`config.mk`:
```
export PLATFORM = asap7
export DESIGN_NAME = wb_arbiter
export DESIGN_NICKNAME = d
export VERILOG_FILES = /design/src/rtl/wb_pkg.sv /design/src/rtl/wb_slot.sv /design/src/rtl/wb_arbiter.sv
export SDC_FILE = /design/constraint.sdc
export NUM_CORES = 1
export LEC_CHECK = 0
export ABC_CLOCK_PERIOD_IN_PS = 290
export BUFFER_PORTS_ARGS = -buffer_cell BUFx4_ASAP7_75t_R
export CAP_MARGIN = 10
export CORE_UTILIZATION = 25
export CORNER = BC
export CTS_CLUSTER_DIAMETER = 15
export DETAILED_ROUTE_END_ITERATION = 16
export HOLD_SLACK_MARGIN = 6.0
export PLACE_DENSITY = 0.45
export REMOVE_ABC_BUFFERS = 1
export SLEW_MARGIN = 20
export SYNTH_ARGS = -nofsm -noshare
export SYNTH_HDL_FRONTEND = slang
export SYNTH_SLANG_ARGS = --single-unit
```
`constraint.sdc`:
```
# times in ps, capacitances in fF
create_clock -name clk -period 290 [get_ports clk]
set_input_delay 29 -clock clk [delete_from_list [all_inputs] [get_ports clk]]
set_output_delay 29 -clock clk [all_outputs]
set_load 5 [all_outputs]
```
`src/rtl/wb_pkg.sv`:
```
// Shared definitions for the write-back arbiter slice.
// Source IDs, default widths and the hard-wired zero register index.
package wb_pkg;

   localparam int WB_DATA_W = 32;
   localparam int WB_ADDR_W = 5;
   localparam int REG_ZERO  = 0;

   typedef enum logic {
      SRC_ALU = 1'b0,
      SRC_MEM = 1'b1
   } src_e;

endpackage

```
`src/rtl/wb_slot.sv`:
```
// One-entry valid/ready holding register for a single result producer.
// Ports: clk, reset_n, i_valid/o_ready/i_rd/i_data (producer side),
//        i_grant (slot drained this cycle), o_full/o_rd/o_data (held entry).
module wb_slot
   import wb_pkg::*;
#(
   parameter int DATA_W = WB_DATA_W,
   parameter int ADDR_W = WB_ADDR_W
) (
   input  logic              clk,
   input  logic              reset_n,
   input  logic              i_valid,
   output logic              o_ready,
   input  logic [ADDR_W-1:0] i_rd,
   input  logic [DATA_W-1:0] i_data,
   input  logic              i_grant,
   output logic              o_full,
   output logic [ADDR_W-1:0] o_rd,
   output logic [DATA_W-1:0] o_data
);

   logic              r_full;
   logic [ADDR_W-1:0] r_rd;
   logic [DATA_W-1:0] r_data;
   logic              w_xfer;
   logic              w_load;

   // Draining slot may be refilled on the same edge.
   assign o_ready = !r_full || i_grant;
   assign w_xfer  = i_valid && o_ready;
   // Writes to x0 are accepted but never occupy the slot.
   assign w_load  = w_xfer && (i_rd != ADDR_W'(REG_ZERO));

   always_ff @(posedge clk or negedge reset_n) begin
      if (!reset_n) begin
         r_full <= 1'b0;
         r_rd   <= '0;
         r_data <= '0;
      end else if (w_load) begin
         r_full <= 1'b1;
         r_rd   <= i_rd;
         r_data <= i_data;
      end else if (i_grant) begin
         r_full <= 1'b0;
      end
   end

   assign o_full = r_full;
   assign o_rd   = r_rd;
   assign o_data = r_data;

endmodule

```
`src/rtl/wb_arbiter.sv`:
```
// Write-back stage: ALU and load slots arbitrated onto one regfile port.
// Ports: clk, reset_n, alu_*/mem_* producer handshakes, reg_wren/w_reg0/
//        w_data registered write port, pending RAW-hazard bitmap.
module wb_arbiter
   import wb_pkg::*;
#(
   parameter int DATA_W = WB_DATA_W,
   parameter int ADDR_W = WB_ADDR_W,
   parameter bit RR_EN  = 1'b1
) (
   input  logic              clk,
   input  logic              reset_n,
   input  logic              alu_valid,
   output logic              alu_ready,
   input  logic [ADDR_W-1:0] alu_rd,
   input  logic [DATA_W-1:0] alu_data,
   input  logic              mem_valid,
   output logic              mem_ready,
   input  logic [ADDR_W-1:0] mem_rd,
   input  logic [DATA_W-1:0] mem_data,
   output logic              reg_wren,
   output logic [ADDR_W-1:0] w_reg0,
   output logic [DATA_W-1:0] w_data,
   output logic [31:0]       pending
);

   logic              w_alu_full;
   logic              w_mem_full;
   logic [ADDR_W-1:0] w_alu_rd;
   logic [ADDR_W-1:0] w_mem_rd;
   logic [DATA_W-1:0] w_alu_dat;
   logic [DATA_W-1:0] w_mem_dat;
   logic              w_alu_gnt;
   logic              w_mem_gnt;
   logic [31:0]       w_pend;
   src_e              r_last;
   logic              r_wren;
   logic [ADDR_W-1:0] r_reg;
   logic [DATA_W-1:0] r_data;

   wb_slot #(.DATA_W(DATA_W), .ADDR_W(ADDR_W)) u_alu (
      .clk     (clk),
      .reset_n (reset_n),
      .i_valid (alu_valid),
      .o_ready (alu_ready),
      .i_rd    (alu_rd),
      .i_data  (alu_data),
      .i_grant (w_alu_gnt),
      .o_full  (w_alu_full),
      .o_rd    (w_alu_rd),
      .o_data  (w_alu_dat)
   );

   wb_slot #(.DATA_W(DATA_W), .ADDR_W(ADDR_W)) u_mem (
      .clk     (clk),
      .reset_n (reset_n),
      .i_valid (mem_valid),
      .o_ready (mem_ready),
      .i_rd    (mem_rd),
      .i_data  (mem_data),
      .i_grant (w_mem_gnt),
      .o_full  (w_mem_full),
      .o_rd    (w_mem_rd),
      .o_data  (w_mem_dat)
   );

   always_comb begin
      w_alu_gnt = 1'b0;
      w_mem_gnt = 1'b0;
      if (w_alu_full && w_mem_full) begin
         if (RR_EN && (r_last == SRC_ALU))
            w_mem_gnt = 1'b1;
         else
            w_alu_gnt = 1'b1;
      end else begin
         w_alu_gnt = w_alu_full;
         w_mem_gnt = w_mem_full;
      end
   end

   // last_grant only tracks contested decisions; a lone slot never
   // steals the next contested turn from the other source.
   always_ff @(posedge clk or negedge reset_n) begin
      if (!reset_n)
         r_last <= SRC_MEM;
      else if (w_alu_full && w_mem_full)
         r_last <= w_alu_gnt ? SRC_ALU : SRC_MEM;
   end

   always_ff @(posedge clk or negedge reset_n) begin
      if (!reset_n) begin
         r_wren <= 1'b0;
         r_reg  <= '0;
         r_data <= '0;
      end else if (w_alu_gnt) begin
         r_wren <= 1'b1;
         r_reg  <= w_alu_rd;
         r_data <= w_alu_dat;
      end else if (w_mem_gnt) begin
         r_wren <= 1'b1;
         r_reg  <= w_mem_rd;
         r_data <= w_mem_dat;
      end else begin
         r_wren <= 1'b0;
      end
   end

   always_comb begin
      w_pend = '0;
      for (int i = 1; i < 32; i++) begin
         w_pend[i] = (w_alu_full && (w_alu_rd == ADDR_W'(i)))
                  || (w_mem_full && (w_mem_rd == ADDR_W'(i)))
                  || (r_wren && (r_reg == ADDR_W'(i)));
      end
   end

   assign reg_wren = r_wren;
   assign w_reg0   = r_reg;
   assign w_data   = r_data;
   assign pending  = w_pend;

endmodule

```
==> flow_summary.yaml, run 1 <==
sta:
  slew-limit-headroom_pct: 45.7
  layout_setup_ws_ps: 8.03
  min_period_ps: 282
  fin_crit_sh_pct: 97.2
  drv_slew: 0
  rsz0062_at_grt: "no"
  tightest_slew_ps: 174
  setup_viol: 0
  fmax_mhz: 3550
  hold_violations: 0
  fin_skew_ps: 3.62
clock_network:
  cts_max_level: 4
  clk_pin_slew_ps: 11
  cts_made_buffers: 17
  cts_buffer_depth: 2
  root_buffer: "BUFx4"
  cts_tree: "built"
  clock_latency_ps: 62
  cts_sinks: 115
hold_path:
  holdCritPathClass: "primary input to register"
cells_and_area:
  synthToLayoutAreaGrowth_pct: 43.9
  final_cell_mix: "BUFx2 (172), BUFx4 (149), DFFASRHQNx1 (115), TIEHIx1 (115), NOR2x1 (76)"
  diodes: 0
  n_fill_cell: 1801
  final_cell_count_no_fill: 1168
  drive_gt1_share_pct: 45.0
  multiInputGateArea_um2: 39.0
  nNetsFinal: 1095
  final_common_cell: "BUFx2"
  layout.area.seq_um2: 43.6
place:
  pre_cts_slack_ps: 34.2
  globalplace.congestion: 0.560
  dpl.cell_count: 961
  dpl.hpwl_mm: 1.76
  io_buffers: 148
power:
  powerDensity_nw_per_um2: 25500
  power.internal_mw: 2.02
  p_comb_share_pct: 46.6
  clkPwrFrac_pct: 21.5
  switchingPower_mw: 1.28
  p_total_mw: 3.30
  seqPwrFrac_pct: 32.0
  switching_share_pct: 38.9
  ir_worst_vdd_mv: 5.65
  total_leakage_power_nw: 62.7
outcome:
  outcome: "finished, final reports clean"
floorplan:
  pin_count: 150
  die_h_um: 20.9
  coreArea_um2: 352
  die_w_um: 20.9
  fp-row-count: 69
  start_util_pct: 25.5
  die_area_um2: 439
critical_path:
  ff2ff_setup_slack_ps: 47
  cpMaxStageDelayCell: "DFFASRHQNx1"
  critical_path_class: "register to output pin"
  critPathMaxStageDelay_ps: 76
  arrival_ps: 253
  path_max_fanout: 15
  cp-start-kind: "register"
  worst_setup_path_end_kind: "output pin"
  worstPathRequired_ps: 261
  worstPathCellList: "NOR2x1, AO32x1, AO21x1, BUFx4"
grt:
  grt_use_total_pct: 7.21
  grt_overflow: 0
  grt_pass1_wl_mm: 3.93
  grt_pass1_vias: 7323
  grt_max_degree: 49
detailed_routing:
  route.detailed.drc: 0
  viasPerCell: 6.61
  dr.pass1.iters: 5
  wirelength_mm: 2.61
  ant_nets: 0
  drtIter0Drc: 278
  wire_per_inst_um: 2.23
  num_vias: 7717
logic_synthesis:
  synth.distinct_cells: 29
  synth-seq-cells: 115
  postSynthCellCount: 596
  syn_area_um2: 89.7
  postSynthAreaPerCell_um2: 0.151
  ys_seq_area_share_pct: 48.6
  yosys_warnings: 1
flow_run:
  drv_cap: 0
==> path summary, 6_finish.rpt <==
path	startpoint	to	cells past startpoint
max in group asynchronous	reset_n	u_mem.o_rd[1]$_DFFE_PN0P_	5
min in group asynchronous	reset_n	w_reg0[4]$_DFFE_PN0P_	5
worst max-delay path	u_mem.o_rd[3]$_DFFE_PN0P_	pending[14]	4
worst min-delay path	mem_data[8]	u_mem.o_data[8]$_DFFE_PN0P_	4
worst max register to register	u_alu.o_full$_DFFE_PN0P_	u_alu.o_data[7]$_DFFE_PN0P_	8
worst min register to register	w_data[2]$_DFFE_PN0P_	w_data[2]$_DFFE_PN0P_	1
==> repair_timing <==
item	in CTS	in global routing
endpoints found under the hold margin	125	7
gates resized for setup	1	0
pin swaps	0	0
setup buffers	2	3
hold buffers	163	7
endpoints found under the setup margin	15	4
cloned	0	0
==> layer usage <==
metal / vias up / wire [µm] / share of wire (%) / track usage [%]
M7: - / 0 / 0 / 0
M6: 0 / 0 / 0 / 0
M5: 0 / 85 / 3.3 / 1.93
M4: 102 / 212 / 8.1 / 2.39
M3: 461 / 1260 / 48 / 14.6
M2: 4262 / 1050 / 40 / 16.3
M1: 2892 / - / - / -
==> metrics by stage <==
step	setup TNS (ps)	hold WS [ps]	util [%]	cell area, µm²
after global routing	0	6.07	36.7	129
after detailed placement	0	38.2	31.6	111
after global placement	0	38.1	31.6	111
final	0	8.47	36.7	129
after CTS	0	6.04	36.5	128
after floorplan	-9778	3.21	-	89.9
==> Yosys cell counts <==
library cell | count | share of area [%]
BUFx6f | 4 | 0.65
INVx1 | 50 | 2.4
AO32x1 | 31 | 4.0
NOR2x1 | 76 | 7.4
AO21x2 | 24 | 2.7
OR5x1 | 2 | 0.26
BUFx4f | 4 | 0.52
AO222x2 | 2 | 0.39
INVx2 | 1 | 0.065
DFFASRHQNx1 | 115 | 49
BUFx12f | 2 | 0.58
AND3x1 | 17 | 1.7
NAND3x1 | 1 | 0.18
AO21x1 | 73 | 7.1
TIEHIx1 | 1 | 0.049
BUFx2 | 38 | 3.1
OA211x2 | 37 | 4.8
OA21x2 | 1 | 0.11
XNOR2x2 | 1 | 0.18
OR3x2 | 1 | 0.11
AND4x1 | 11 | 1.3
TIELOx1 | 1 | 0.049
BUFx3 | 6 | 0.58
OR3x1 | 1 | 0.097
AND2x2 | 13 | 1.3
NAND2x1 | 2 | 0.19
AO221x1 | 39 | 6.3
OR2x2 | 6 | 0.58
OAI21x1 | 36 | 4.7
==> power by group through the flow <==
| stage | clock network, mW | registers, mW | logic, mW |
|---|---|---|---|
| 3_5_place_dp | 0 | 1.07 | 1.46 |
| 5_1_grt | 0.739 | 1.07 | 1.60 |
| 2_1_floorplan | 0 | 1.06 | 1.00 |
| 4_1_cts | 0.723 | 1.06 | 1.53 |
| 3_3_place_gp | 0 | 1.08 | 1.46 |
| 6_report | 0.708 | 1.05 | 1.54 |
==> worst max-delay path: cells and delay by family (launching register included) <==
family                 cells  cell delay (ps)
AND/OR/NAND/NOR            1               38
AO/OA/AOI/OAI              2               50
buffers and inverters      1               21
flip-flops                 1               76
==> logic make-up after synthesis <==
family                    share of synthesized area, %
buffers and inverters                             7.93
and+or+nand+nor                                   13.0
DFF                                               48.6
AOI/OAI and AO/OA                                 30.2
other                                           0.0975
xor gates and xnor gates                         0.179
==> final cells by class <==
| class | count | area share, % |
|---|---|---|
| sequential | 115 | 33.8 |
| tie | 116 | 3.93 |
| clock inverter | 7 | 0.418 |
| tap | 138 | 3.12 |
| timing repair buffer | 342 | 23.2 |
| multi-input combinational | 374 | 30.2 |
| clock buffer | 25 | 3.58 |
| inverter | 51 | 1.75 |
==> state kept, by name, indices dropped and copies added, names as in the netlist <==
| name | flops |
|---|---|
| r_last | 1 |
| reg_wren | 1 |
| u_alu.o_data | 32 |
| u_alu.o_full | 1 |
| u_alu.o_rd | 5 |
| u_mem.o_data | 32 |
| u_mem.o_full | 1 |
| u_mem.o_rd | 5 |
| w_data | 32 |
| w_reg0 | 5 |
Power figures use the tool's default switching activity.
==> run 2, diff against run 1 <==
--- a/config.mk
+++ b/config.mk
@@ -5,7 +5,7 @@
 export SDC_FILE = /design/constraint.sdc
 export NUM_CORES = 1
 export LEC_CHECK = 0
-export ABC_CLOCK_PERIOD_IN_PS = 290
+export ABC_CLOCK_PERIOD_IN_PS = 236
 export BUFFER_PORTS_ARGS = -buffer_cell BUFx4_ASAP7_75t_R
 export CAP_MARGIN = 10
 export CORE_UTILIZATION = 25
@@ -13,7 +13,7 @@
 export CTS_CLUSTER_DIAMETER = 15
 export DETAILED_ROUTE_END_ITERATION = 16
 export HOLD_SLACK_MARGIN = 6.0
-export PLACE_DENSITY = 0.45
+export PLACE_DENSITY = 0.46
 export REMOVE_ABC_BUFFERS = 1
 export SLEW_MARGIN = 20
 export SYNTH_ARGS = -nofsm -noshare
==> constraint.sdc (replaced) <==
# times in ps, capacitances in fF
create_clock -name clk -period 236 [get_ports clk]
set_input_delay 23.6 -clock clk [delete_from_list [all_inputs] [get_ports clk]]
set_output_delay 23.6 -clock clk [all_outputs]
set_load 5 [all_outputs]
==> run 2 against run 1 <==
The run now ends with setup timing unresolved. First-iteration DRC count shrank 15%. Routed wire length grew 1.7%. Worst hold slack gained 2.3 ps. Final area grew 9.2%. Sequential share of layout area shrank 2.9 points. Clock-buffer cell count grew 6. Critical path depth grew 2. Combinational power grew 45%. Die area is the same. Worst setup slack lost 12 ps. Critical path type unchanged. Clock skew is essentially flat. Largest cell class unchanged.
==> flow_summary.yaml, run 2 (synthesized netlist as in run 1, its figures left out) <==
outcome:
  outcome: "complete, but fails checks"
  failed_checks: "setup timing"
place:
  dpl.hpwl_mm: 1.77
  io_buffers: 148
  globalplace.congestion: 0.568
  place_area_um2: 112
cells_and_area:
  nNetsFinal: 1196
  final_cell_mix: "BUFx2 (232), BUFx4 (116), DFFASRHQNx1 (115), TIEHIx1 (115), AO21x1 (73)"
  final_common_cell: "BUFx2"
  fin_area_um2: 141
  synthToLayoutAreaGrowth_pct: 57.2
  diodes: 0
  drive_gt1_share_pct: 52.1
floorplan:
  pin_count: 150
  die_area_um2: 439
  fp-row-count: 69
  die_w_um: 20.9
  die_h_um: 20.9
  coreArea_um2: 352
  start_util_pct: 25.5
sta:
  fin_hold_ws_ps: 10.8
  drv_slew: 0
  layout_setup_ws_ps: -3.58
  min_period_ps: 240
  fin_skew_ps: 3.57
  rsz0062_at_grt: "yes"
  hold_violations: 0
  tightest_slew_ps: 147
  fin_crit_sh_pct: 102
  fmax_mhz: 4170
  setup_viol: 14
  slew-limit-headroom_pct: 53.9
clock_network:
  cts_made_buffers: 17
  cts_max_level: 4
  cts_tree: "built"
  root_buffer: "BUFx4"
  clk_pin_slew_ps: 10
  clock_latency_ps: 62
  cts_buffer_depth: 2
  cts_sinks: 115
grt:
  grt_overflow: 0
  grt_pass1_wl_mm: 4.07
  grt_use_total_pct: 7.42
  grt_max_degree: 42
  grt_pass1_vias: 7753
hold_path:
  holdCritPathClass: "primary input to register"
critical_path:
  critical_path_class: "register to output pin"
  worstPathRequired_ps: 212
  arrival_ps: 216
  path_max_fanout: 5
  cp-start-kind: "register"
  worst_setup_path_end_kind: "output pin"
flow_run:
  drv_cap: 0
detailed_routing:
  viasPerCell: 6.42
  dr.pass1.iters: 6
  num_vias: 8153
  drtIter0Drc: 236
  wirelength_mm: 2.65
  wire_per_inst_um: 2.09
  ant_nets: 0
  route.detailed.drc: 0
power:
  total_leakage_power_nw: 73.8
  ir_worst_vdd_mv: 6.11
  powerDensity_nw_per_um2: 31200
## run 2: changes by cell type in the layout (fill, tap and decap cells not counted), moves of 5 or more
cell,change
INVx3,-5
BUFx2,+60
BUFx6f,+37
AND3x4,+8
BUFx4,-33
BUFx3,+38
NOR2x1,-5
AND3x1,-12
NOR2x2,+5
## run 2: worst paths after layout
path	slack (ps)	end	cells after the start	startpoint
max	-4	pending[17]	6	u_mem.o_full$_DFFE_PN0P_
min	11	u_alu.o_rd[4]$_DFFE_PN0P_	4	alu_rd[4]
max reg2reg	7	u_mem.o_data[28]$_DFFE_PN0P_	7	u_alu.o_full$_DFFE_PN0P_
min reg2reg	38	w_data[1]$_DFFE_PN0P_	1	w_data[1]$_DFFE_PN0P_
max in group asynchronous	140	r_last$_DFFE_PN1P_	4	reset_n
min in group asynchronous	14	u_alu.o_data[26]$_DFFE_PN0P_	4	reset_n
## run 2: cell type report
type / instances / area, µm²
multi-input cells: 374 / 40.5
flip-flops and latches: 115 / 43.6
clock buffers: 31 / 5.34
repair buffers: 443 / 40.1
well taps: 138 / 4.02
tie cells: 116 / 5.07
fillers: 1822 / 211
inverters: 51 / 2.36
clock inverters: 1 / 0.0729
## run 2: through the flow
step / util (%) / instances / worst slack, ps / power (mW) / TNS [ps]
after global routing: 40.1 / 1269 / -10.7 / 4.55 / -235
after global placement: 31.8 / 969 / 29.5 / 3.14 / 0
after floorplan: - / 656 / -211 / 2.54 / -17319
after CTS: 39.3 / 1243 / -6.10 / 4.36 / -105
final: 40.1 / 1269 / -3.58 / 4.40 / -18.1
after detailed placement: 31.8 / 969 / 29.1 / 3.14 / 0
## run 2: metal layers
| metal | GRT usage [%] | vias to the layer above | wire (µm) |
|---|---|---|---|
| M1 | - | 3094 | - |
| M2 | 16.6 | 4489 | 1040 |
| M3 | 15.3 | 459 | 1310 |
| M4 | 2.15 | 111 | 215 |
| M7 | 0 | - | 0 |
| M5 | 2.08 | 0 | 88 |
| M6 | 0 | 0 | 0 |
## run 2: where the power goes
part | total [mW] | switching, mW | internal [mW]
sequential | 1.26 | 0.220 | 1.04
clock | 0.909 | 0.299 | 0.609
combinational | 2.23 | 1.11 | 1.12
## run 2: critical path, cell delays in order, from the launching register on
cell and delay, ps:
DFFASRHQNx1 45, BUFx3 17, NOR2x2 13, AND3x4 24
AO32x1 21, AO21x1 18, BUFx6f 15
## run 2: timing repair
action	4_1_cts	5_1_grt
hold buffers	208	17
gates resized for setup	93	20
cloned	0	0
endpoints found under the setup margin	32	40
pin swaps	30	11
hold endpoints to repair	112	17
setup buffers	34	9
==> run 3, diff against run 2 <==
--- a/config.mk
+++ b/config.mk
@@ -14,6 +14,7 @@
 export DETAILED_ROUTE_END_ITERATION = 16
 export HOLD_SLACK_MARGIN = 6.0
 export PLACE_DENSITY = 0.46
+export RECOVER_POWER = 50
 export REMOVE_ABC_BUFFERS = 1
 export SLEW_MARGIN = 20
 export SYNTH_ARGS = -nofsm -noshare
==> run 3 against run 2 <==
The flow still finishes with violations (setup timing). Cell count is the same. Routed wire length about the same. Critical endpoint unchanged. Sequential power about the same.
==> flow_summary.yaml, run 3 (synthesized netlist as in run 1, its figures left out) <==
outcome:
  outcome: "complete, but fails checks"
  failed_checks: "setup timing"
sta:
  fin_skew_ps: 3.57
  fin_crit_sh_pct: 101
  fmax_mhz: 4180
  drv_slew: 0
  layout_setup_ws_ps: -3.42
  hold_violations: 0
  tightest_slew_ps: 147
  rsz0062_at_grt: "yes"
  setup_viol: 15
  slew-limit-headroom_pct: 53.9
  min_period_ps: 239
  fin_setup_tns_ps: -18.0
power:
  p_total_mw: 4.40
  ir_worst_vdd_mv: 6.11
  total_leakage_power_nw: 73.7
  powerDensity_nw_per_um2: 31200
floorplan:
  pin_count: 150
  start_util_pct: 25.5
  coreArea_um2: 352
  die_w_um: 20.9
  die_area_um2: 439
  fp-row-count: 69
  die_h_um: 20.9
grt:
  grt_pass1_vias: 7753
  grt_use_total_pct: 7.42
  grt_overflow: 0
  grt_max_degree: 42
  grt_pass1_wl_mm: 4.07
detailed_routing:
  num_vias: 8154
  drtIter0Drc: 236
  routed-wl-m4_um: 219
  dr_wl_m3_mm: 1.31
  wirelength_mm: 2.65
  ant_nets: 0
  wire_per_inst_um: 2.09
  route.detailed.drc: 0
  m2_length_mm: 1.03
  viasPerCell: 6.43
  dr.pass1.iters: 6
critical_path:
  path_max_fanout: 5
  critical_path_class: "register to output pin"
  cp-start-kind: "register"
  arrival_ps: 216
  worst_setup_path_end_kind: "output pin"
  worstPathRequired_ps: 212
clock_network:
  cts_sinks: 115
  cts_buffer_depth: 2
  root_buffer: "BUFx4"
  cts_made_buffers: 17
  clock_latency_ps: 62
  cts_tree: "built"
  cts_max_level: 4
  clk_pin_slew_ps: 10
place:
  io_buffers: 148
  place_area_um2: 112
  globalplace.congestion: 0.568
  dpl.hpwl_mm: 1.77
cells_and_area:
  drive_gt1_share_pct: 52.1
  diodes: 0
  final_common_cell: "BUFx2"
  final_cell_mix: "BUFx2 (235), BUFx4 (116), DFFASRHQNx1 (115), TIEHIx1 (115), AO21x1 (73)"
  nNetsFinal: 1196
  fin_area_um2: 141
  fin_util_pct: 40.0
  synthToLayoutAreaGrowth_pct: 57.1
hold_path:
  holdCritPathClass: "primary input to register"
flow_run:
  drv_cap: 0
run 3: cell count changes in the layout (fill, tap and decap cells not counted):
cell,previous run,this run
BUFx2,232,235
BUFx3,55,53
BUFx6f,44,43
run 3: critical path: stages, from the launching register on:
cell and delay [ps]:
DFFASRHQNx1 45, BUFx3 17, NOR2x2 13, AND3x4 24, AO32x1 21, AO21x1 18
BUFx6f 15
run 3: worst paths after layout:
kind                                               start                           end  slack, ps  cells after the start
worst max-delay path            u_mem.o_full$_DFFE_PN0P_                   pending[17]         -3                      6
worst min-delay path                           alu_rd[4]     u_alu.o_rd[4]$_DFFE_PN0P_         11                      4
worst max register to register  u_alu.o_full$_DFFE_PN0P_  u_mem.o_data[28]$_DFFE_PN0P_          7                      7
worst min register to register     w_data[1]$_DFFE_PN0P_         w_data[1]$_DFFE_PN0P_         38                      1
max in group asynchronous                        reset_n            r_last$_DFFE_PN1P_        141                      4
min in group asynchronous                        reset_n            reg_wren$_DFF_PN0_         18                      4
run 3: timing repair:
item	4_1_cts	5_1_grt
endpoints found under the setup margin	32	40
hold buffers	208	17
cloned	0	0
setup buffers	34	9
hold endpoints to repair	112	17
gates resized for setup	93	20
pin swaps	30	11
run 3: layer usage:
layer,GRT usage (%),vias to the layer above,part of all wire (%)
M2,16.6,4482,39
M3,15.3,475,49
M5,2.08,0,3.3
M7,0,-,0
M6,0,0,0
M4,2.15,103,8.3
M1,-,3094,-
run 3: power breakdown:
part | internal (mW) | total (mW) | switching, mW
Combinational | 1.12 | 2.23 | 1.11
Clock | 0.609 | 0.908 | 0.299
Sequential | 1.04 | 1.26 | 0.220
run 3: through the flow:
step	worst slack, ps	hold WS (ps)	cells
after detailed placement	29.1	38.0	969
after CTS	-6.10	1.63	1243
after global placement	29.5	38.2	969
after floorplan	-211	-2.19	656
final	-3.42	10.8	1269
after global routing	-10.7	7.53	1269
run 3: layout make-up:
| cell class | instances | area (µm²) |
|---|---|---|
| Clock inverter | 1 | 0.0729 |
| Inverter | 51 | 2.36 |
| Multi-Input combinational cell | 374 | 40.5 |
| Tie cell | 116 | 5.07 |
| Tap cell | 138 | 4.02 |
| Fill cell | 1825 | 211 |
| Clock buffer | 31 | 5.34 |
| Sequential cell | 115 | 43.6 |
| Timing Repair Buffer | 443 | 40.0 |
